File: src/rtl/axis_stream_packet_source_pkg.sv
// Shared types and helpers for the AXI-Stream packet source.
package axis_stream_pkg;

  typedef enum logic [1:0] {
    IDLE,
    SEND,
    GAP,
    DONE
  } state_t;

  localparam int unsigned DATAWIDTH_DEFAULT = 32;
  localparam int unsigned BYTES             = DATAWIDTH_DEFAULT / 8;
  localparam int unsigned MAX_BYTES         = 128;

  // Low r bytes enabled; callers slice the result to their own byte count.
  function automatic logic [MAX_BYTES-1:0] strb_mask(input int unsigned r);
    logic [MAX_BYTES-1:0] m;
    m = '0;
    for (int unsigned i = 0; i < MAX_BYTES; i++) begin
      m[i] = (i < r);
    end
    return m;
  endfunction

endpackage

File: src/rtl/axis_stream_packet_source_if.sv
// AXI-Stream beat bundle (data, strobes, handshake, framing).
interface axis_stream_packet_source_if #(
  parameter int unsigned DATAWIDTH = 32
);
  logic [DATAWIDTH-1:0]   tdata;
  logic [DATAWIDTH/8-1:0] tstrb;
  logic                   tvalid;
  logic                   tready;
  logic                   tlast;

  modport master (
    output tdata,
    output tstrb,
    output tvalid,
    output tlast,
    input  tready
  );

  modport slave (
    input  tdata,
    input  tstrb,
    input  tvalid,
    input  tlast,
    output tready
  );
endinterface

File: src/rtl/axis_stream_packet_source_framer.sv
// Per-packet beat counter producing registered tlast/tstrb for the presented beat.
module axis_beat_framer
  import axis_stream_pkg::*;
#(
  parameter int unsigned DATAWIDTH = 32,
  parameter int unsigned LENWIDTH  = 16
) (
  input  logic                   i_clk,
  input  logic                   i_rst,
  input  logic [LENWIDTH-1:0]    i_len,
  input  logic                   i_first,
  input  logic                   i_next,
  input  logic                   i_clear,
  output logic                   o_last,
  output logic [DATAWIDTH/8-1:0] o_strb
);

  localparam int unsigned NBYTES = DATAWIDTH / 8;

  logic [LENWIDTH:0]    w_numBeats;
  logic [LENWIDTH:0]    w_lastIdx;
  logic [LENWIDTH-1:0]  w_rem;
  logic [LENWIDTH-1:0]  w_beat;
  logic [LENWIDTH-1:0]  r_beat;
  logic [MAX_BYTES-1:0] w_maskFull;
  logic [NBYTES-1:0]    w_lastStrb;
  logic                 w_isLast;

  always_comb begin
    w_numBeats = ({1'b0, i_len} + (LENWIDTH+1)'(NBYTES - 1)) / (LENWIDTH+1)'(NBYTES);
    w_lastIdx  = w_numBeats - (LENWIDTH+1)'(1);
    w_rem      = i_len % LENWIDTH'(NBYTES);
    w_maskFull = strb_mask(32'(w_rem));
    w_lastStrb = (w_rem == '0) ? '1 : w_maskFull[NBYTES-1:0];
    // Flags are computed for the beat about to be presented, not the current one.
    w_beat     = i_first ? '0 : r_beat + LENWIDTH'(1);
    w_isLast   = ({1'b0, w_beat} == w_lastIdx);
  end

  always_ff @(posedge i_clk or posedge i_rst) begin
    if (i_rst) begin
      r_beat <= '0;
      o_last <= 1'b0;
      o_strb <= '0;
    end else if (i_clear) begin
      o_last <= 1'b0;
      o_strb <= '0;
    end else if (i_first || i_next) begin
      r_beat <= w_beat;
      o_last <= w_isLast;
      o_strb <= w_isLast ? w_lastStrb : '1;
    end
  end

endmodule

File: src/rtl/axis_stream_packet_source.sv
// AXI-Stream packet generator: incrementing data, multi-packet runs, gaps, partial last beats.
module axis_stream_packet_source
  import axis_stream_pkg::*;
#(
  parameter int unsigned DATAWIDTH = 32,
  parameter int unsigned LENWIDTH  = 16
) (
  input  logic                          dataOut_tclk,
  input  logic                          dataOut_treset,
  input  logic                          start,
  input  logic [LENWIDTH-1:0]           cfg_lengthBytes,
  input  logic [LENWIDTH-1:0]           cfg_numPackets,
  input  logic [7:0]                    cfg_gapCycles,
  input  logic [DATAWIDTH-1:0]          cfg_seed,
  axis_stream_packet_source_if.master   dataOut,
  output logic                          busy,
  output logic                          done,
  output logic [LENWIDTH-1:0]           packetCount
);

  state_t                r_state;
  logic [LENWIDTH-1:0]   r_len;
  logic [LENWIDTH-1:0]   r_pktsLeft;
  logic [7:0]            r_gap;
  logic [7:0]            r_gapCnt;
  logic                  r_tvalid;
  logic [DATAWIDTH-1:0]  r_tdata;
  logic                  r_busy;
  logic                  r_done;
  logic [LENWIDTH-1:0]   r_pktCount;

  logic                   w_accept;
  logic [LENWIDTH-1:0]    w_len;
  logic                   w_first;
  logic                   w_next;
  logic                   w_clear;
  logic                   w_last;
  logic [DATAWIDTH/8-1:0] w_strb;

  assign w_accept = r_tvalid && dataOut.tready;

  // In IDLE the framer must see the incoming length, since it is latched on the same edge.
  always_comb begin
    w_len   = (r_state == IDLE) ? cfg_lengthBytes : r_len;
    w_first = 1'b0;
    w_next  = 1'b0;
    w_clear = 1'b0;
    case (r_state)
      IDLE: w_first = start && (cfg_lengthBytes != '0) && (cfg_numPackets != '0);
      SEND: begin
        if (w_accept) begin
          if (!w_last)                                  w_next  = 1'b1;
          else if ((r_pktsLeft != '0) && (r_gap == '0)) w_first = 1'b1;
          else                                          w_clear = 1'b1;
        end
      end
      GAP:     w_first = (r_gapCnt == 8'd1);
      default: ;
    endcase
  end

  axis_beat_framer #(
    .DATAWIDTH (DATAWIDTH),
    .LENWIDTH  (LENWIDTH)
  ) u_framer (
    .i_clk   (dataOut_tclk),
    .i_rst   (dataOut_treset),
    .i_len   (w_len),
    .i_first (w_first),
    .i_next  (w_next),
    .i_clear (w_clear),
    .o_last  (w_last),
    .o_strb  (w_strb)
  );

  always_ff @(posedge dataOut_tclk or posedge dataOut_treset) begin
    if (dataOut_treset) begin
      r_state    <= IDLE;
      r_len      <= '0;
      r_pktsLeft <= '0;
      r_gap      <= '0;
      r_gapCnt   <= '0;
      r_tvalid   <= 1'b0;
      r_tdata    <= '0;
      r_busy     <= 1'b0;
      r_done     <= 1'b0;
      r_pktCount <= '0;
    end else begin
      case (r_state)
        IDLE: begin
          if (start) begin
            r_len      <= cfg_lengthBytes;
            r_gap      <= cfg_gapCycles;
            r_pktsLeft <= cfg_numPackets - LENWIDTH'(1);
            r_tdata    <= cfg_seed;
            r_busy     <= 1'b1;
            if ((cfg_lengthBytes == '0) || (cfg_numPackets == '0)) begin
              r_state <= DONE;
              r_done  <= 1'b1;
            end else begin
              r_state  <= SEND;
              r_tvalid <= 1'b1;
            end
          end
        end
        SEND: begin
          if (w_accept) begin
            r_tdata <= r_tdata + DATAWIDTH'(1);
            if (w_last) begin
              r_pktCount <= r_pktCount + LENWIDTH'(1);
              if (r_pktsLeft != '0) begin
                r_pktsLeft <= r_pktsLeft - LENWIDTH'(1);
                if (r_gap != '0) begin
                  r_state  <= GAP;
                  r_gapCnt <= r_gap;
                  r_tvalid <= 1'b0;
                end
              end else begin
                r_state  <= DONE;
                r_tvalid <= 1'b0;
                r_done   <= 1'b1;
              end
            end
          end
        end
        GAP: begin
          if (r_gapCnt == 8'd1) begin
            r_state  <= SEND;
            r_tvalid <= 1'b1;
          end else begin
            r_gapCnt <= r_gapCnt - 8'd1;
          end
        end
        DONE: begin
          r_done  <= 1'b0;
          r_busy  <= 1'b0;
          r_state <= IDLE;
        end
        default: r_state <= IDLE;
      endcase
    end
  end

  assign dataOut.tvalid = r_tvalid;
  assign dataOut.tdata  = r_tdata;
  assign dataOut.tstrb  = w_strb;
  assign dataOut.tlast  = w_last;
  assign busy           = r_busy;
  assign done           = r_done;
  assign packetCount    = r_pktCount;

endmodule

File: src/flat_wrapper.sv
// flat-port wrapper written by rule: the top's interface ports become plain ports
module axis_stream_packet_source_flat import axis_stream_pkg::*;
#(
  parameter int unsigned DATAWIDTH = 32,
  parameter int unsigned LENWIDTH  = 16
)
  (dataOut_tclk, dataOut_treset, start, cfg_lengthBytes, cfg_numPackets, cfg_gapCycles, cfg_seed, busy, done, packetCount, dataOut_tdata, dataOut_tstrb, dataOut_tvalid, dataOut_tlast, dataOut_tready);
  axis_stream_packet_source_if #(.DATAWIDTH(DATAWIDTH)) dataOut_i ();
  input  logic dataOut_tclk;
  input  logic dataOut_treset;
  input  logic start;
  input  logic [LENWIDTH-1:0] cfg_lengthBytes;
  input  logic [LENWIDTH-1:0] cfg_numPackets;
  input  logic [7:0] cfg_gapCycles;
  input  logic [DATAWIDTH-1:0] cfg_seed;
  output logic busy;
  output logic done;
  output logic [LENWIDTH-1:0] packetCount;
  output wire logic [$bits(dataOut_i.tdata)-1:0] dataOut_tdata;
  output wire logic [$bits(dataOut_i.tstrb)-1:0] dataOut_tstrb;
  output wire logic [$bits(dataOut_i.tvalid)-1:0] dataOut_tvalid;
  output wire logic [$bits(dataOut_i.tlast)-1:0] dataOut_tlast;
  input wire logic [$bits(dataOut_i.tready)-1:0] dataOut_tready;
  assign dataOut_tdata = dataOut_i.tdata;
  assign dataOut_tstrb = dataOut_i.tstrb;
  assign dataOut_tvalid = dataOut_i.tvalid;
  assign dataOut_tlast = dataOut_i.tlast;
  assign dataOut_i.tready = dataOut_tready;
  axis_stream_packet_source #(.DATAWIDTH(DATAWIDTH), .LENWIDTH(LENWIDTH)) u_core (.dataOut_tclk(dataOut_tclk), .dataOut_treset(dataOut_treset), .start(start), .cfg_lengthBytes(cfg_lengthBytes), .cfg_numPackets(cfg_numPackets), .cfg_gapCycles(cfg_gapCycles), .cfg_seed(cfg_seed), .dataOut(dataOut_i), .busy(busy), .done(done), .packetCount(packetCount));
endmodule
File: config.mk
export PLATFORM = ihp-sg13g2
export DESIGN_NAME = axis_stream_packet_source_flat
export DESIGN_NICKNAME = d
export VERILOG_FILES = /design/src/rtl/axis_stream_packet_source_pkg.sv /design/src/rtl/axis_stream_packet_source_if.sv /design/src/rtl/axis_stream_packet_source_framer.sv /design/src/rtl/axis_stream_packet_source.sv /design/src/flat_wrapper.sv
export SDC_FILE = /design/constraint.sdc
export NUM_CORES = 1
export LEC_CHECK = 0
export ABC_AREA = 0
export BUFFER_PORTS_ARGS = -buffer_cell sg13g2_buf_4
export CORE_ASPECT_RATIO = 1.5
export CORE_UTILIZATION = 55
export DETAILED_ROUTE_END_ITERATION = 12
export HOLD_SLACK_MARGIN = 0.05
export PLACE_DENSITY_LB_ADDON = 0.05
export SLEW_MARGIN = 10
export SYNTH_ARGS = -nofsm -noshare
export SYNTH_HDL_FRONTEND = slang
export SYNTH_SLANG_ARGS = --single-unit
File: constraint.sdc
create_clock -name dataOut_tclk -period 3.3 [get_ports dataOut_tclk]
set_input_delay 0.165 -clock dataOut_tclk [delete_from_list [all_inputs] [get_ports dataOut_tclk]]
set_output_delay 0.165 -clock dataOut_tclk [all_outputs]
set_load 0.02 [all_outputs]
Yosys cells after proc, flatten, opt, wreduce, memory -nomap -nowiden

Index checks and enable logic that the tools add are counted.

Register bits after elaboration: 122
Input port bits: 76
Output and inout port bits: 56
Logic and storage cells: 130

Add/subtract/negate cells: 8
$lt $le $gt $ge: 4
Equality and inequality tests: 16
Mux-type cells: 57
Bitwise operators: 1
Reduce and logical (&&, ||, !) cells: 31

Operator list:

| kind                                                   | count |
|---|---|
| two-way mux 16 bit                                     | 6 |
| two-way mux 32 bit                                     | 2 |
| one-hot mux 32 bit (2 select lines)                    | 1 |
| logical NOT 16 bit                                     | 3 |
| nonzero test 16 bit                                    | 3 |
| two-way mux 8 bit                                      | 5 |
| adder 16 x 1 -> 16 bit (second input constant)         | 2 |
| adder 32 x 1 -> 32 bit (second input constant)         | 1 |
| one-hot mux 16 bit (2 select lines)                    | 1 |
| subtractor 16 x 1 -> 16 bit (second input constant)    | 2 |
| two-way mux 1 bit                                      | 25 |
| adder 16 x 2 -> 17 bit (second input constant)         | 1 |
| == test 16 x 17 -> 1 bit                               | 1 |
| two-way mux 4 bit                                      | 4 |
| one-hot mux 8 bit (2 select lines)                     | 1 |
| subtractor 15 x 1 -> 16 bit (second input constant)    | 1 |
| two-way mux 2 bit                                      | 7 |
| inequality test 2 bit (second input constant)          | 6 |
| AND reduction 6 bit                                    | 2 |
| AND reduction 5 bit                                    | 2 |
| one-hot mux 1 bit (3 select lines)                     | 3 |
| == test 8 x 1 -> 1 bit (second input constant)         | 1 |
| logical NOT 8 bit                                      | 1 |
| inequality test 2 x 1 -> 1 bit (second input constant) | 4 |
| 18 further kinds                                       | 32 |

Longest topological paths before layout

Gate-level depths: netlist of run 1.

Depth after elaboration: 11
Gate-level depth with buffers: 14
Mapped depth without buffers: 9

Cells and area by module

Synthesis of run 1 repeated with hierarchy kept, for this count alone.

Cell total of the unflattened synthesis: 955
Area total of the unflattened synthesis: 14566.9 µm²

Modules (own cells, without submodules):

| module                    | times used | cells each | area an instance (µm²) | seq. area each (µm²) |
|---|---|---|---|---|
| axis_stream_packet_source | 1          | 696        | 11068.9                | 4947.9 |
| axis_beat_framer          | 1          | 259        | 3498.0                 | 1028.8 |

Worst setup path after synthesis of run 1

No wires, ideal clock.

Path type: register to register
From: register u_core.r_state[0]
To: register u_core.r_pktCount[15], in the netlist u_core.packetCount[15]
Setup time: 0.124 ns
Data arrival time: 1.733 ns
Data required time: 3.176 ns
Setup slack: 1.442 ns
Stages on the path, launching flop included: 14
Path buffers: 4
Cell sequence: dfrbpq_1 buf_4 nor2b_2 buf_8 and3_2 and4_1 buf_2 and4_1 buf_2 nand4_1 nor2_1 and3_2 nand3_1 xnor2_1

Word-level cells in the longest chain between the ends: 2

RTL lines:

| element                              | line                             | text |
|---|---|---|
| start: declaration                   | axis_stream_packet_source.sv:21  | `state_t r_state;` |
| start signal: assignment             | axis_stream_packet_source.sv:78  | `r_state <= IDLE;` |
| start signal: assignment             | axis_stream_packet_source.sv:98  | `r_state <= DONE;` |
| start signal: assignment             | axis_stream_packet_source.sv:101 | `r_state <= SEND;` |
| == test 2 x 1 -> 1 bit               | axis_stream_packet_source.sv:89  | `case (r_state)` |
| AND reduction 3 bit (no source line) | -                                |  |
| end signal: assignment               | axis_stream_packet_source.sv:110 | `r_pktCount <= r_pktCount + LENWIDTH'(1);` |
| end: declaration                     | axis_stream_packet_source.sv:30  | `logic [LENWIDTH-1:0] r_pktCount;` |

Every way passes these cells.
A chain may end at the register's enable or synchronous reset.

Worst setup path after layout of run 1

From: register u_core.r_state[1]
To: register u_core.u_framer.o_last

Word-level cells in the longest chain between the ends: 7
Elaborated cells between the ends (all ways): 15
Those cells by class: add/sub: 2; eq/ne: 3; mux: 7; reduce/logical: 3

RTL lines:

| element                     | line                                                             | text |
|---|---|---|
| logical NOT 2 bit           | axis_stream_packet_source.sv:44, axis_stream_packet_source.sv:48 |  |
| two-way mux 16 bit          | axis_stream_packet_source.sv:44                                  | `w_len = (r_state == IDLE) ? cfg_lengthBytes : r_len;` |
| adder 16 x 2 -> 17 bit      | axis_stream_packet_source_framer.sv:30                           | `w_numBeats = ({1'b0, i_len} + (LENWIDTH+1)'(NBYTES - 1)) / (LENWIDTH+1)'(NBYTES);` |
| subtractor 15 x 1 -> 16 bit | axis_stream_packet_source_framer.sv:31                           | `w_lastIdx = w_numBeats - (LENWIDTH+1)'(1);` |
| == test 16 x 17 -> 1 bit    | axis_stream_packet_source_framer.sv:37                           | `w_isLast = ({1'b0, w_beat} == w_lastIdx);` |
| two-way mux 1 bit           | axis_stream_packet_source_framer.sv:48                           | `end else if (i_first \|\| i_next) begin` |
| two-way mux 1 bit           | axis_stream_packet_source_framer.sv:45                           | `end else if (i_clear) begin` |
| end signal: assignment      | axis_stream_packet_source_framer.sv:50                           | `o_last <= w_isLast;` |
| end: declaration            | axis_stream_packet_source_framer.sv:14                           | `output logic o_last,` |

Several ways; a longest one is shown, not always the timed one. The select of a mux whose other input is x is not followed.

==> metrics.md, run 1 <==
| Metric | Value |
|---|---|
| Status | `finished, violations left` |
| Failing checks | `max-fanout violations` |
| GRT Metal2 Usage | `a little under a third` |
| CTS-repair resized insts | `0` |
| Hold Startpoint | `cfg_numPackets[6]` |
| H-tree levels | `5` |
| Post-Syn Instances | `1024` |
| Crit end category | `register` |
| Num CTS Buffers | `49` |
| Critical path's largest stage delay | `0.25 ns` |
| Final Hold Viols | `0` |
| VDD IR max | `~20 mV` |
| CP max FO | `8` |
| Worst slew pin tran | `about 0.43 ns` |
| Metal4 usage | `less than 1%` |
| Top-area cell type share of the netlist area | `about two fifths` |
| Yosys warnings | `1` |
| Reg2Reg Setup Slack | `just over 1 ns` |
| Number of global-route vias before repair | `between 7000 and 8000` |
| Worst-path clk slew | `~0.03 ns` |
| Hold Crit Class | `input port to register` |
| Pins over their fanout limit | `1` |
| Die area | `between 40000 and 50000 sq um` |
| Placed cell count | `approximately 1100` |
| Commonest non-fill, non-tap cell in the layout | `buf_4` |
| Yosys reg bits | `122` |
| Clock Power Share | `26.4%` |
| Post-route ant nets | `0` |
| Metal3 global-route usage | `14.7%` |
| Fmax | `436 MHz` |
| RSZ-0062 raised after global routing | `false` |
| Layout Skew | `0.00680 ns` |
| Worst Path Arrival | `2.54 ns` |
| Fillcell total | `between 1000 and 1500` |
| Comb pwr share | `33.5%` |
| Hpwl dp | `25.6 mm` |
| Routed wire length per instance | `26.6 um` |
| Most frequent cells in the layout | `buf_4 (131), dfrbpq_1 (122), o21ai_1 (101), a21oi_1 (87), buf_1 (78)` |
| Layer with the highest usage | `Metal2` |
| Syn_nets | `1100` |
| Fin crit share | `around 70%` |
| Die Width | `171 um` |
| CP required | `approximately 3.5 ns` |
| Sw frac | `between 30% and 40%` |
| Total inserted antenna cells | `0` |
| Crit-path slowest cell | `dfrbpq_1` |
| Worst hold stages | `4` |
| DRC viols | `0` |
| Sink Count | `approximately 120` |
| Fraction of layout cells with a size suffix above 1 | `between 10% and 20%` |
| Gpl congestion | `about 0.55` |
| Total Routing Usage GR | `11.0%` |
| WL final | `approximately 34 mm` |
| Worst path cell trace | `nor2_2, buf_1, buf_1, buf_1, mux2_1, and3_1, a22oi_1, and4_2, a221oi_1, nor4_2, a21o_1` |
| Antenna violations before repair | `0` |
| GRT Residual Overflow | `0` |
| Dominant cells by area after synthesis | `dfrbpq_1 (39%), mux2_1 (6.2%), o21ai_1 (6.0%), a21oi_1 (5.2%), nand2_1 (3.7%)` |
| Total core area | `27100 sq um` |
| Seq pwr share | `between 40% and 50%` |
| Top Ports | `~130` |
| Area taken by multi-input logic gates | `around 8000 sq um` |
| Final TNS setup | `0 ns` |
| Pwr Density | `a little under 400 nW/um^2` |
| Nets | `~1300` |
| Skew-Pair Late Insertion Delay | `about 0.36 ns` |
| Sw power | `~2.4 mW` |
| Routed via count | `8171` |
| PortBufs | `131` |
| Pre-antenna DRT Iters | `5` |
| Die Ht | `approximately 240 um` |
| Initial Utilization | `a little under three fifths` |
| Critical path class | `register to register` |
| Max_cap viols | `0` |
| R2R Path End | `u_core.u_framer.o_last` |
| Minimum clock period | `roughly 2.3 ns` |
| Largest area contributor in the netlist | `dfrbpq_1` |
| Post-place instance area | `between 15000 and 20000 sq um` |
| Area Growth Syn to Fin | `27.5%` |
| Slew HR | `between 80% and 90%` |
| Drt via density | `6.49` |
| Largest net degree at the start of global routing | `17` |
| Synth cell types | `41` |
| CTS tree | `done` |
| Cell Rows | `53` |
| Global-route wire length before repair | `between 50 and 60 mm` |
| Tap Cells | `0` |
| CP dominant cell by count | `buf_1` |
| Post-Syn Area | `~15000 sq um` |
| Final non-filler cell total | `1259` |
| FF+latch area | `5980 sq um` |
| Final Setup Violations | `0` |
| Critical Path Start Type | `register` |
| Leak | `between 600 and 700 nW` |
| R2r startpoint | `u_core.r_state[1]` |
| Fin. max-slew vios | `0` |
| CTS root buf | `buf_8` |
| Seq/Total Area, Yosys | `about two fifths` |
| Drt initial violations | `between 600 and 700` |
| R2R cell count | `11` |
| Syn Area/Cell | `between 10 and 15 sq um` |
| Hold Crit Endpoint | `u_core.r_pktsLeft[6]` |
| Int Pwr | `approximately 5.3 mW` |
| Finished Cell Area | `approximately 19000 sq um` |
| CTS Buffer Depth | `3` |
| Final Util | `between 70% and 80%` |
power by group through the flow:
stage	registers [mW]	logic, mW	clock network (mW)
after floorplan	3.04	1.82	0
after global placement	3.09	2.46	0
after detailed placement	3.09	2.49	0
after CTS	3.08	2.55	2.04
after global routing	3.14	2.83	2.12
final	3.08	2.57	2.03
cell usage after synthesis:
cell,count
and4_1,9
buf_2,19
or2_1,18
inv_1,52
or2_2,2
buf_1,58
nor3_1,33
nor3_2,5
inv_2,1
nor2b_1,10
mux2_1,52
and4_2,2
and3_1,15
nand3_1,34
dfrbpq_1,122
and2_1,24
or4_1,9
o21ai_1,101
nand2b_2,1
and3_2,4
nand2b_1,9
xnor2_1,34
a22oi_1,32
mux2_2,1
a21oi_2,2
a21oi_1,87
nand3b_1,4
xor2_1,31
nand4_1,26
a21o_1,19
nor2b_2,1
nand2_1,77
nor4_1,14
mux4_1,1
nor4_2,7
or3_1,5
buf_4,7
nor2_1,77
nor2_2,2
a221oi_1,13
buf_8,4
critical path, delay by kind of cell (launching register included):
kind | cells | cell delay, ns
buf+inv | 3 | 0.62
compound gates | 3 | 0.40
simple gates | 4 | 0.69
flops | 1 | 0.25
mux | 1 | 0.22
per-layer routing:
metal   share of wire, %  wire (um)  vias up
Metal4               5.5       1830        7
Metal1                 -          -     4156
Metal2                56      18800     3724
Metal3                38      12800      284
Metal5              0.11         38        -
logic make-up (layout without fill, tap and decap cells):
kind of cell / count (synthesis) / count (layout) / synth area share (%)
compound gates: 254 / 254 / 16.5
xor+xnor: 65 / 65 / 6.21
buf+inv: 141 / 376 / 7.11
flops: 122 / 122 / 39.4
mux: 54 / 54 / 6.60
simple gates: 388 / 388 / 24.2
per-stage QoR:
stage | worst slack, ns | power (mW) | hold WS (ns)
6_report | 1.01 | 7.67 | 0.0731
2_1_floorplan | 0.838 | 4.86 | 0.267
5_1_grt | 0.815 | 8.09 | 0.0644
3_5_place_dp | 1.04 | 5.59 | 0.289
3_3_place_gp | 1.08 | 5.55 | 0.274
4_1_cts | 1.05 | 7.67 | 0.0539
flip-flops by register name, summed over array words and instances (netlist names):
signal                  flops
u_core.r_gapCnt             8
u_core.r_gap                8
u_core.r_len               16
u_core.u_framer.o_strb      4
u_core.r_state              2
u_core.busy                 1
u_core.u_framer.r_beat     16
u_core.u_framer.o_last      1
u_core.dataOut.tvalid       1
u_core.dataOut.tdata       32
u_core.r_pktsLeft          16
u_core.done                 1
u_core.packetCount         16
final cells by class:
cell class              count  area share (%)
clock inverters             6           0.169
inverters                  53            1.50
flip-flops and latches    122            30.9
multi-input cells         761            42.0
repair buffers            268            17.7
clock buffers              49            7.77
repair_timing:
action,4_1_cts,5_1_grt
setup buffers,0,0
hold buffers,58,1
setup endpoints to repair,0,0
hold endpoints to repair,58,1
worst max-delay path by stage:
stage                                 start                     end  slack (ns)  cells after the start
after floorplan              dataOut_treset             u_core.busy        0.84                      1
after global placement    u_core.r_state[1]  u_core.u_framer.o_last        1.08                     10
after detailed placement  u_core.r_state[1]  u_core.u_framer.o_last        1.04                     10
after CTS                 u_core.r_state[1]  u_core.u_framer.o_last        1.05                     10
after global routing      u_core.r_state[1]  u_core.u_framer.o_last        0.82                     10
final                     u_core.r_state[1]  u_core.u_framer.o_last        1.01                     11
Power figures use the tool's default switching activity.
==> run 2, diff against run 1 <==
--- a/config.mk
+++ b/config.mk
@@ -8,7 +8,7 @@
 export ABC_AREA = 0
 export BUFFER_PORTS_ARGS = -buffer_cell sg13g2_buf_4
 export CORE_ASPECT_RATIO = 1.5
-export CORE_UTILIZATION = 55
+export CORE_UTILIZATION = 53
 export DETAILED_ROUTE_END_ITERATION = 12
 export HOLD_SLACK_MARGIN = 0.05
 export PLACE_DENSITY_LB_ADDON = 0.05
==> constraint.sdc (replaced) <==
create_clock -name dataOut_tclk -period 1.95 [get_ports dataOut_tclk]
set_input_delay 0.0975 -clock dataOut_tclk [delete_from_list [all_inputs] [get_ports dataOut_tclk]]
set_output_delay 0.0975 -clock dataOut_tclk [all_outputs]
set_load 0.02 [all_outputs]
==> run 2 against run 1 <==
Net effect: the run still ends with max-fanout violations unresolved; critical path type unchanged; fmax increased by 18%; sequential share of layout area shrank 1.7 points; highest routed layer unchanged; combinational power is 91% higher; final cell count is 9.1% higher; core utilization up 1.6 points; total power is 76% higher; global-route usage grew 0.20 points; clock skew is 0.0012 ns higher; largest cell class unchanged; setup slack got worse by 1.0 ns; routed wire length up 6.8%.
==> metrics.md, run 2 (synthesis gave the netlist of run 1 again) <==
| Metric | Value |
|---|---|
| Worst Path Arrival | `2.19 ns (-0.35 ns)` |
| Total core area | `28100 sq um (+3.7%)` |
| Final non-filler cell total | `1374 (+9.1%)` |
| Crit end category | `register` |
| Fillcell total | `1299 (+3.6%)` |
| Gpl congestion | `0.536 (-1.8%)` |
| Minimum clock period | `1.94 ns (-0.350 ns)` |
| Hold Crit Class | `input port to register` |
| Final Setup Violations | `0 (unchanged)` |
| Number of global-route vias before repair | `8282 (+4.3%)` |
| Hold slack | `0.0911 ns (+0.0180 ns)` |
| Final Hold Viols | `0 (unchanged)` |
| Routed via count | `8785 (+7.5%)` |
| Critical Path Start Type | `register` |
| Area Growth Syn to Fin | `35.3%` |
| Skew-Pair Late Insertion Delay | `0.36 ns (about the same)` |
| Hold Startpoint | `cfg_lengthBytes[11]` |
| Routed wire length per instance | `26.1 um (-2.1%)` |
| CP max FO | `5 (-3)` |
| Worst-path clk slew | `0.02 ns (about the same)` |
| Int Pwr | `9.27 mW (+75%)` |
| Critical path class | `register to register` |
| Total inserted antenna cells | `0 (unchanged)` |
| Fmax | `514 MHz (+18%)` |
| VDD IR max | `31.0 mV (+56%)` |
| Fraction of layout cells with a size suffix above 1 | `18.5% (+2.0 points)` |
| Fin. max-slew vios | `0 (unchanged)` |
| CTS root buf | `buf_8` |
| Final setup margin | `0.00636 ns (-1.00 ns)` |
| WL final | `35.8 mm (+6.8%)` |
| Sw power | `4.22 mW (+77%)` |
| Tap Cells | `0 (unchanged)` |
| Nets | `1446 (+8.6%)` |
| Sw frac | `31.3% (+0.15 points)` |
| Status | `finished, violations left` |
| Worst slew pin tran | `0.298 ns (-0.137 ns)` |
| Post-place instance area | `17400 sq um (+3.1%)` |
| Seq pwr share | `38.1% (-2.0 points)` |
| Max_cap viols | `0 (unchanged)` |
| Clock Power Share | `25.4% (-1.0 points)` |
| Max reg flops | `32 (unchanged)` |
| Final TNS setup | `0 ns (unchanged)` |
| Post-route ant nets | `0 (unchanged)` |
| Placed cell count | `1207 (+5.4%)` |
| Critical path's largest stage delay | `0.24 ns (about the same)` |
| Die Ht | `242 um (+1.6%)` |
| Initial Utilization | `54.0% (-2.0 points)` |
| Hold Crit Endpoint | `u_core.r_len[11]` |
| Antenna violations before repair | `0 (unchanged)` |
| Commonest non-fill, non-tap cell in the layout | `buf_1` |
| Pwr Total | `13.5 mW (+76%)` |
| Hpwl dp | `26.9 mm (+4.8%)` |
| Final Util | `73.0% (+1.6 points)` |
| PortBufs | `131 (unchanged)` |
| RSZ-0062 raised after global routing | `true` |
| Finished Cell Area | `20500 sq um (+6.1%)` |
| Pre-antenna DRT Iters | `5 (unchanged)` |
| Pins over their fanout limit | `1 (unchanged)` |
| Comb pwr share | `36.5% (+3.0 points)` |
| Drt via density | `6.39 (-1.5%)` |
| R2R cell count | `11 (unchanged)` |
| Top Ports | `132 (unchanged)` |
| DRC viols | `0 (unchanged)` |
| Global-route wire length before repair | `54.9 mm (+4.2%)` |
| Cell Rows | `54 (+1.9%)` |
| Largest net degree at the start of global routing | `17 (unchanged)` |
| Layout Skew | `0.00796 ns (+0.00116 ns)` |
| Num CTS Buffers | `49 (unchanged)` |
| Sink Count | `122 (unchanged)` |
| CP required | `2.19 ns (-1.35 ns)` |
| Failing checks | `max-fanout violations` |
| Crit-path slowest cell | `nor4_2` |
| Die area | `42000 sq um (+3.1%)` |
| Fin crit share | `99.7% (+30 points)` |
| R2r startpoint | `u_core.r_state[1]` |
| GRT Residual Overflow | `0 (unchanged)` |
| Die Width | `173 um (+1.5%)` |
| R2R Path End | `u_core.u_framer.o_last` |
| Most frequent cells in the layout | `buf_1 (158), buf_4 (125), dfrbpq_1 (120), o21ai_1 (101), a21oi_1 (83)` |
| H-tree levels | `5 (unchanged)` |
| Pre-CTS setup slack | `-0.0724 ns (-1.12 ns)` |
| CTS Buffer Depth | `3 (unchanged)` |
| Leak | `638 nW (-0.77%)` |
| Pwr Density | `657 nW/um^2 (+66%)` |
| Total Routing Usage GR | `11.2% (+0.20 points)` |
| Reg2Reg Setup Slack | `0.006 ns (-1.00 ns)` |
| Slew HR | `88.1% (+5.5 points)` |
| Worst path cell trace | `buf_8, nor4_2, a21o_1, buf_1, and3_2, a21oi_2, a221oi_1, nand2b_2, nand4_1, nor4_2, a21o_1` |
| CTS tree | `done` |
| Drt initial violations | `569 (-5.6%)` |
| Worst hold stages | `3 (-1)` |
==> run 2: cell types whose count changed in the layout (fill, tap and decap cells not counted), sizes merged <==
cell,change
dlygate4sd2,+9
dlygate4sd3,+1
buf,+105
==> run 2: power by group through the flow <==
stage | Combinational [mW] | Clock, mW | Sequential, mW
after floorplan | 3.08 | 0 | 5.13
after global placement | 4.45 | 0 | 5.15
after detailed placement | 4.52 | 0 | 5.16
after CTS | 4.63 | 3.46 | 5.15
after global routing | 5.40 | 3.59 | 5.25
final | 4.92 | 3.43 | 5.14
==> run 2: worst max-delay path by stage <==
stage | from | endpoint | slack (ns)
2_1_floorplan | u_core.r_state[0] | u_core.packetCount[15] | 0.09
3_3_place_gp | cfg_numPackets[1] | u_core.u_framer.o_last | -0.04
3_5_place_dp | cfg_numPackets[1] | u_core.u_framer.o_last | -0.07
4_1_cts | cfg_lengthBytes[3] | u_core.u_framer.o_last | 0.01
5_1_grt | u_core.r_state[0] | u_core.u_framer.o_last | -0.06
6_report | u_core.r_state[1] | u_core.u_framer.o_last | 0.006
==> run 2: area by class of cell <==
cell class	count	area [sq um]	area share [%]
multi-input combinational	761	8230	40.1
sequential	122	5980	29.1
timing repair buffer	383	4500	21.9
clock buffer	49	1500	7.32
inverter	53	292	1.42
clock inverter	6	32.7	0.159
==> run 2: critical path, delay by kind of cell, from the launching register on <==
| family | cells | cell delay (ns) |
|---|---|---|
| DFF | 1 | 0.20 |
| and+or+nand+nor | 5 | 0.89 |
| buffers and inverters | 2 | 0.17 |
| AOI/OAI and AO/OA | 4 | 0.58 |
==> run 2: timing repair <==
| item | 4_1_cts | 5_1_grt |
|---|---|---|
| hold buffers | 69 | 0 |
| resized for setup | 3 | 42 |
| pin swaps | 1 | 35 |
| setup buffers | 0 | 46 |
| setup endpoints to repair | 3 | 15 |
| hold endpoints to repair | 73 | 0 |
==> run 2: layer usage <==
| metal | share of wire [%] | routed length (um) | GRT usage (%) |
|---|---|---|---|
| Metal2 | 55 | 19700 | 32.2 |
| Metal3 | 38 | 13400 | 14.5 |
| Metal5 | 0.095 | 34 | 0 |
| Metal4 | 7.2 | 2580 | 0.697 |
==> run 3, diff against run 2 <==
--- a/config.mk
+++ b/config.mk
@@ -7,12 +7,14 @@
 export LEC_CHECK = 0
 export ABC_AREA = 0
 export BUFFER_PORTS_ARGS = -buffer_cell sg13g2_buf_4
-export CORE_ASPECT_RATIO = 1.5
+export CORE_ASPECT_RATIO = 0.6
 export CORE_UTILIZATION = 53
 export DETAILED_ROUTE_END_ITERATION = 12
 export HOLD_SLACK_MARGIN = 0.05
 export PLACE_DENSITY_LB_ADDON = 0.05
+export SKIP_LAST_GASP = 1
 export SLEW_MARGIN = 10
 export SYNTH_ARGS = -nofsm -noshare
 export SYNTH_HDL_FRONTEND = slang
+export SYNTH_HIERARCHICAL = 1
 export SYNTH_SLANG_ARGS = --single-unit
==> run 3 against run 2 <==
Net effect: critical path depth is 5 higher; total power is 11% lower; setup slack worse by 0.20 ns; largest cell class unchanged; the flow finishes with violations (max-fanout violations, negative setup slack); final cell count is 1.8% higher; worst hold slack better by 0.0017 ns; fmax is 9.3% lower; via count is 0.96% higher; synthesized area is 4.1% lower; register-to-register slack worse by 0.20 ns; sequential cell count stayed put.
==> metrics.md, run 3 <==
| Metric | Value |
|---|---|
| Dominant cells by area after synthesis | `dfrbpq_1 (41%), mux2_1 (8.5%), o21ai_1 (6.3%), nand2_1 (3.5%), a21oi_1 (3.4%)` |
| Comb pwr share | `32.2% (-4.3 points)` |
| Yosys reg bits | `122 (unchanged)` |
| Count leader, synth | `dfrbpq_1` |
| PortBufs | `131 (unchanged)` |
| Pwr Density | `581 nW/um^2 (-12%)` |
| Final setup margin | `-0.192 ns (-0.198 ns)` |
| Crit-path slowest cell | `dfrbpq_1` |
| Final Setup Violations | `4 (+4)` |
| Gpl congestion | `0.507 (-5.4%)` |
| Placed cell count | `1272 (+5.4%)` |
| Fmax | `467 MHz (-9.3%)` |
| Fin crit share | `110% (+10 points)` |
| H-tree levels | `5 (unchanged)` |
| R2R Path End | `u_core/u_framer/o_strb[2]` |
| Leak | `552 nW (-13%)` |
| Area taken by multi-input logic gates | `7840 sq um (-4.7%)` |
| Number of global-route vias before repair | `9026 (+9.0%)` |
| Critical path's top delay family | `simple AND/OR/NAND/NOR gates` |
| Die area | `40700 sq um (-3.0%)` |
| Commonest non-fill, non-tap cell in the layout | `buf_1` |
| Die Ht | `163 um (-33%)` |
| Crit end category | `register` |
| Largest area contributor in the netlist | `dfrbpq_1` |
| Post-route ant nets | `0 (unchanged)` |
| Total Routing Usage GR | `12.2% (+0.98 points)` |
| Max_cap viols | `0 (unchanged)` |
| Synth cell types | `33 (-20%)` |
| Pins over their fanout limit | `1 (unchanged)` |
| CP max FO | `6 (+1)` |
| Hpwl dp | `27.9 mm (+3.8%)` |
| Die Width | `249 um (+44%)` |
| Syn Area/Cell | `15.3 sq um (+2.9%)` |
| CP Depth | `16 (+5)` |
| Critical Path Start Type | `register` |
| Hold Crit Class | `input port to register` |
| CTS root buf | `buf_8` |
| List of most frequent post-synthesis cells | `dfrbpq_1 (122), o21ai_1 (101), nand2_1 (70), mux2_1 (68), nor2_1 (63)` |
| Fraction of layout cells with a size suffix above 1 | `17.4% (-1.0 points)` |
| Slew HR | `83.5% (-4.6 points)` |
| Hold slack | `0.0928 ns (+0.00168 ns)` |
| Post-Syn Area | `14600 sq um (-4.1%)` |
| Drt initial violations | `546 (-4.0%)` |
| Clock Power Share | `28.9% (+3.5 points)` |
| CP required | `2.18 ns (about the same)` |
| FF+latch area | `5980 sq um (about the same)` |
| Failing checks | `max-fanout violations, negative setup slack` |
| Finished Cell Area | `20600 sq um (about the same)` |
| Int Pwr | `8.52 mW (-8.1%)` |
| Final Util | `77.1% (+4.1 points)` |
| Antenna violations before repair | `0 (unchanged)` |
| Seq/Total Area, Yosys | `41.0% (+1.7 points)` |
| Num CTS Buffers | `49 (unchanged)` |
| Skew-Pair Late Insertion Delay | `0.37 ns (about the same)` |
| VDD IR max | `13.4 mV (-57%)` |
| Status | `finished, violations left` |
| RSZ-0062 raised after global routing | `true` |
| Global-route wire length before repair | `58.9 mm (+7.3%)` |
| Worst Setup EP | `u_core/u_framer/o_strb[2]` |
| Top Ports | `132 (unchanged)` |
| Sw frac | `28.7% (-2.6 points)` |
| Area Growth Syn to Fin | `41.1%` |
| Nets | `1471 (+1.7%)` |
| Post-Syn Instances | `955 (-6.7%)` |
| R2R cell count | `16 (+5)` |
| GRT Residual Overflow | `0 (unchanged)` |
| Worst slew pin tran | `0.414 ns (+0.116 ns)` |
| Routed via count | `8869 (+0.96%)` |
| Total core area | `26600 sq um (-5.2%)` |
| R2r startpoint | `u_core/r_state[0]` |
| DRC viols | `0 (unchanged)` |
| Total inserted antenna cells | `0 (unchanged)` |
| WL final | `37.4 mm (+4.5%)` |
| Critical path's largest stage delay | `0.20 ns (-0.04 ns)` |
| Cell Rows | `33 (-39%)` |
| Yosys warnings | `5 (+4)` |
| Initial Utilization | `54.7% (+0.68 points)` |
| Post-place instance area | `17900 sq um (+2.9%)` |
| CP bufs+invs | `4 (+2)` |
| Most frequent cells in the layout | `buf_1 (215), buf_4 (135), dfrbpq_1 (121), o21ai_1 (101), nand2_1 (70)` |
| Routed wire length per instance | `26.7 um (+2.6%)` |
| Critical path class | `register to register` |
| Sink Count | `122 (unchanged)` |
| Critical path origin | `u_core/r_state[0]` |
| Max reg flops | `32 (unchanged)` |
| Syn_nets | `1031 (-6.3%)` |
| CTS tree | `done` |
| Minimum clock period | `2.14 ns (+0.198 ns)` |
| Fillcell total | `1149 (-12%)` |
| Reg2Reg Setup Slack | `-0.19 ns (-0.20 ns)` |
| Sw power | `3.42 mW (-19%)` |
| Fin. max-slew vios | `0 (unchanged)` |
| Ys flop type | `dfrbpq_1` |
| Drt via density | `6.34 (-0.85%)` |
| Worst Path Arrival | `2.37 ns (+0.18 ns)` |
| Worst-path clk slew | `0.02 ns (about the same)` |
| Pre-antenna DRT Iters | `5 (unchanged)` |
| CTS Buffer Depth | `3 (unchanged)` |
| Layout Skew | `0.00853 ns (+0.000567 ns)` |
| Final non-filler cell total | `1399 (+1.8%)` |
| Top-area cell type share of the netlist area | `41.0% (+1.7 points)` |
| Worst path cell trace | `buf_2, nand2b_1, nor2_1, nand3_1, o21ai_1, a21o_2, buf_1, nor2b_1, buf_1, a21oi_1, nand3b_1, and2_1, a221oi_1, buf_2, and4_1, a221oi_1` |
| Tap Cells | `0 (unchanged)` |
| Largest net degree at the start of global routing | `17 (unchanged)` |
| Final Hold Viols | `0 (unchanged)` |
| Seq pwr share | `38.9% (+0.8 points)` |
## run 3: changes by cell type after synthesis, moves of 8 or more
cell	before	now
a21oi_1	87	54
nor2_1	77	63
nor4_1	14	36
and4_1	9	17
a22oi_1	32	23
mux2_1	52	68
xnor2_1	34	26
buf_1	58	40
nand2b_1	9	20
or2_1	18	9
xor2_1	31	12
## run 3: final cells by class
type                       instances  area share, %
sequential                       122           29.1
clock inverter                     6          0.159
inverter                          51           1.36
multi-input combinational        723           38.1
timing repair buffer             448           23.9
clock buffer                      49           7.32
## run 3: cell families after synthesis
group           Yosys count  share of synthesized area [%]
buf+inv                 110                           5.65
simple gates            409                           26.9
mux                      68                           8.47
compound gates          208                           14.2
flops                   122                           41.0
xor+xnor                 38                           3.79
## run 3: metrics by stage
stage | worst slack (ns) | power (mW) | setup TNS, ns
2_1_floorplan | -0.00997 | 6.82 | -0.00997
3_3_place_gp | -0.282 | 8.25 | -1.10
3_5_place_dp | -0.378 | 8.29 | -1.41
4_1_cts | -0.193 | 11.9 | -0.698
5_1_grt | -0.331 | 12.5 | -1.21
6_report | -0.192 | 12.0 | -0.670
## run 3: per-layer routing
metal / global-route usage (%) / vias to the layer above / wire (um)
Metal3: 21.2 / 313 / 17900
Metal2: 28.0 / 4102 / 17700
Metal5: 0 / - / 46
Metal4: 0.394 / 12 / 1740
Metal1: - / 4442 / -
## run 3: worst min path at each step
stage	startpoint	endpoint	slack, ns	cells past startpoint
global route	cfg_numPackets[1]	u_core/r_pktsLeft[1]	0.11	5
global placement	u_core/packetCount[15]	u_core/packetCount[15]	0.27	1
CTS	cfg_numPackets[10]	u_core/r_pktsLeft[10]	0.07	5
finish	cfg_numPackets[10]	u_core/r_pktsLeft[10]	0.09	5
floorplan	cfg_seed[19]	u_core/dataOut.tdata[19]	0.21	2
detailed placement	u_core/packetCount[15]	u_core/packetCount[15]	0.28	1
## run 3: repair_timing
action | CTS | global route
pin swaps | 15 | 7
hold buffers | 60 | 0
setup buffers | 7 | 5
setup endpoints to repair | 4 | 20
resized for setup | 8 | 6
hold endpoints to repair | 62 | 0
## run 3: worst reg2reg max path, delay by kind of cell, from the launching register on
kind / cells / stage delay [ns]
AND/OR/NAND/NOR: 7 / 0.79
AO/OA/AOI/OAI: 5 / 0.56
buffers and inverters: 4 / 0.45
flip-flops: 1 / 0.20
## run 3: power by group through the flow
stage          clock (mW)  combinational, mW  sequential (mW)
3_3_place_gp            0               3.60             4.65
6_report             3.45               3.85             4.65
5_1_grt              3.59               4.16             4.71
2_1_floorplan           0               2.05             4.77
3_5_place_dp            0               3.64             4.65
4_1_cts              3.45               3.77             4.64
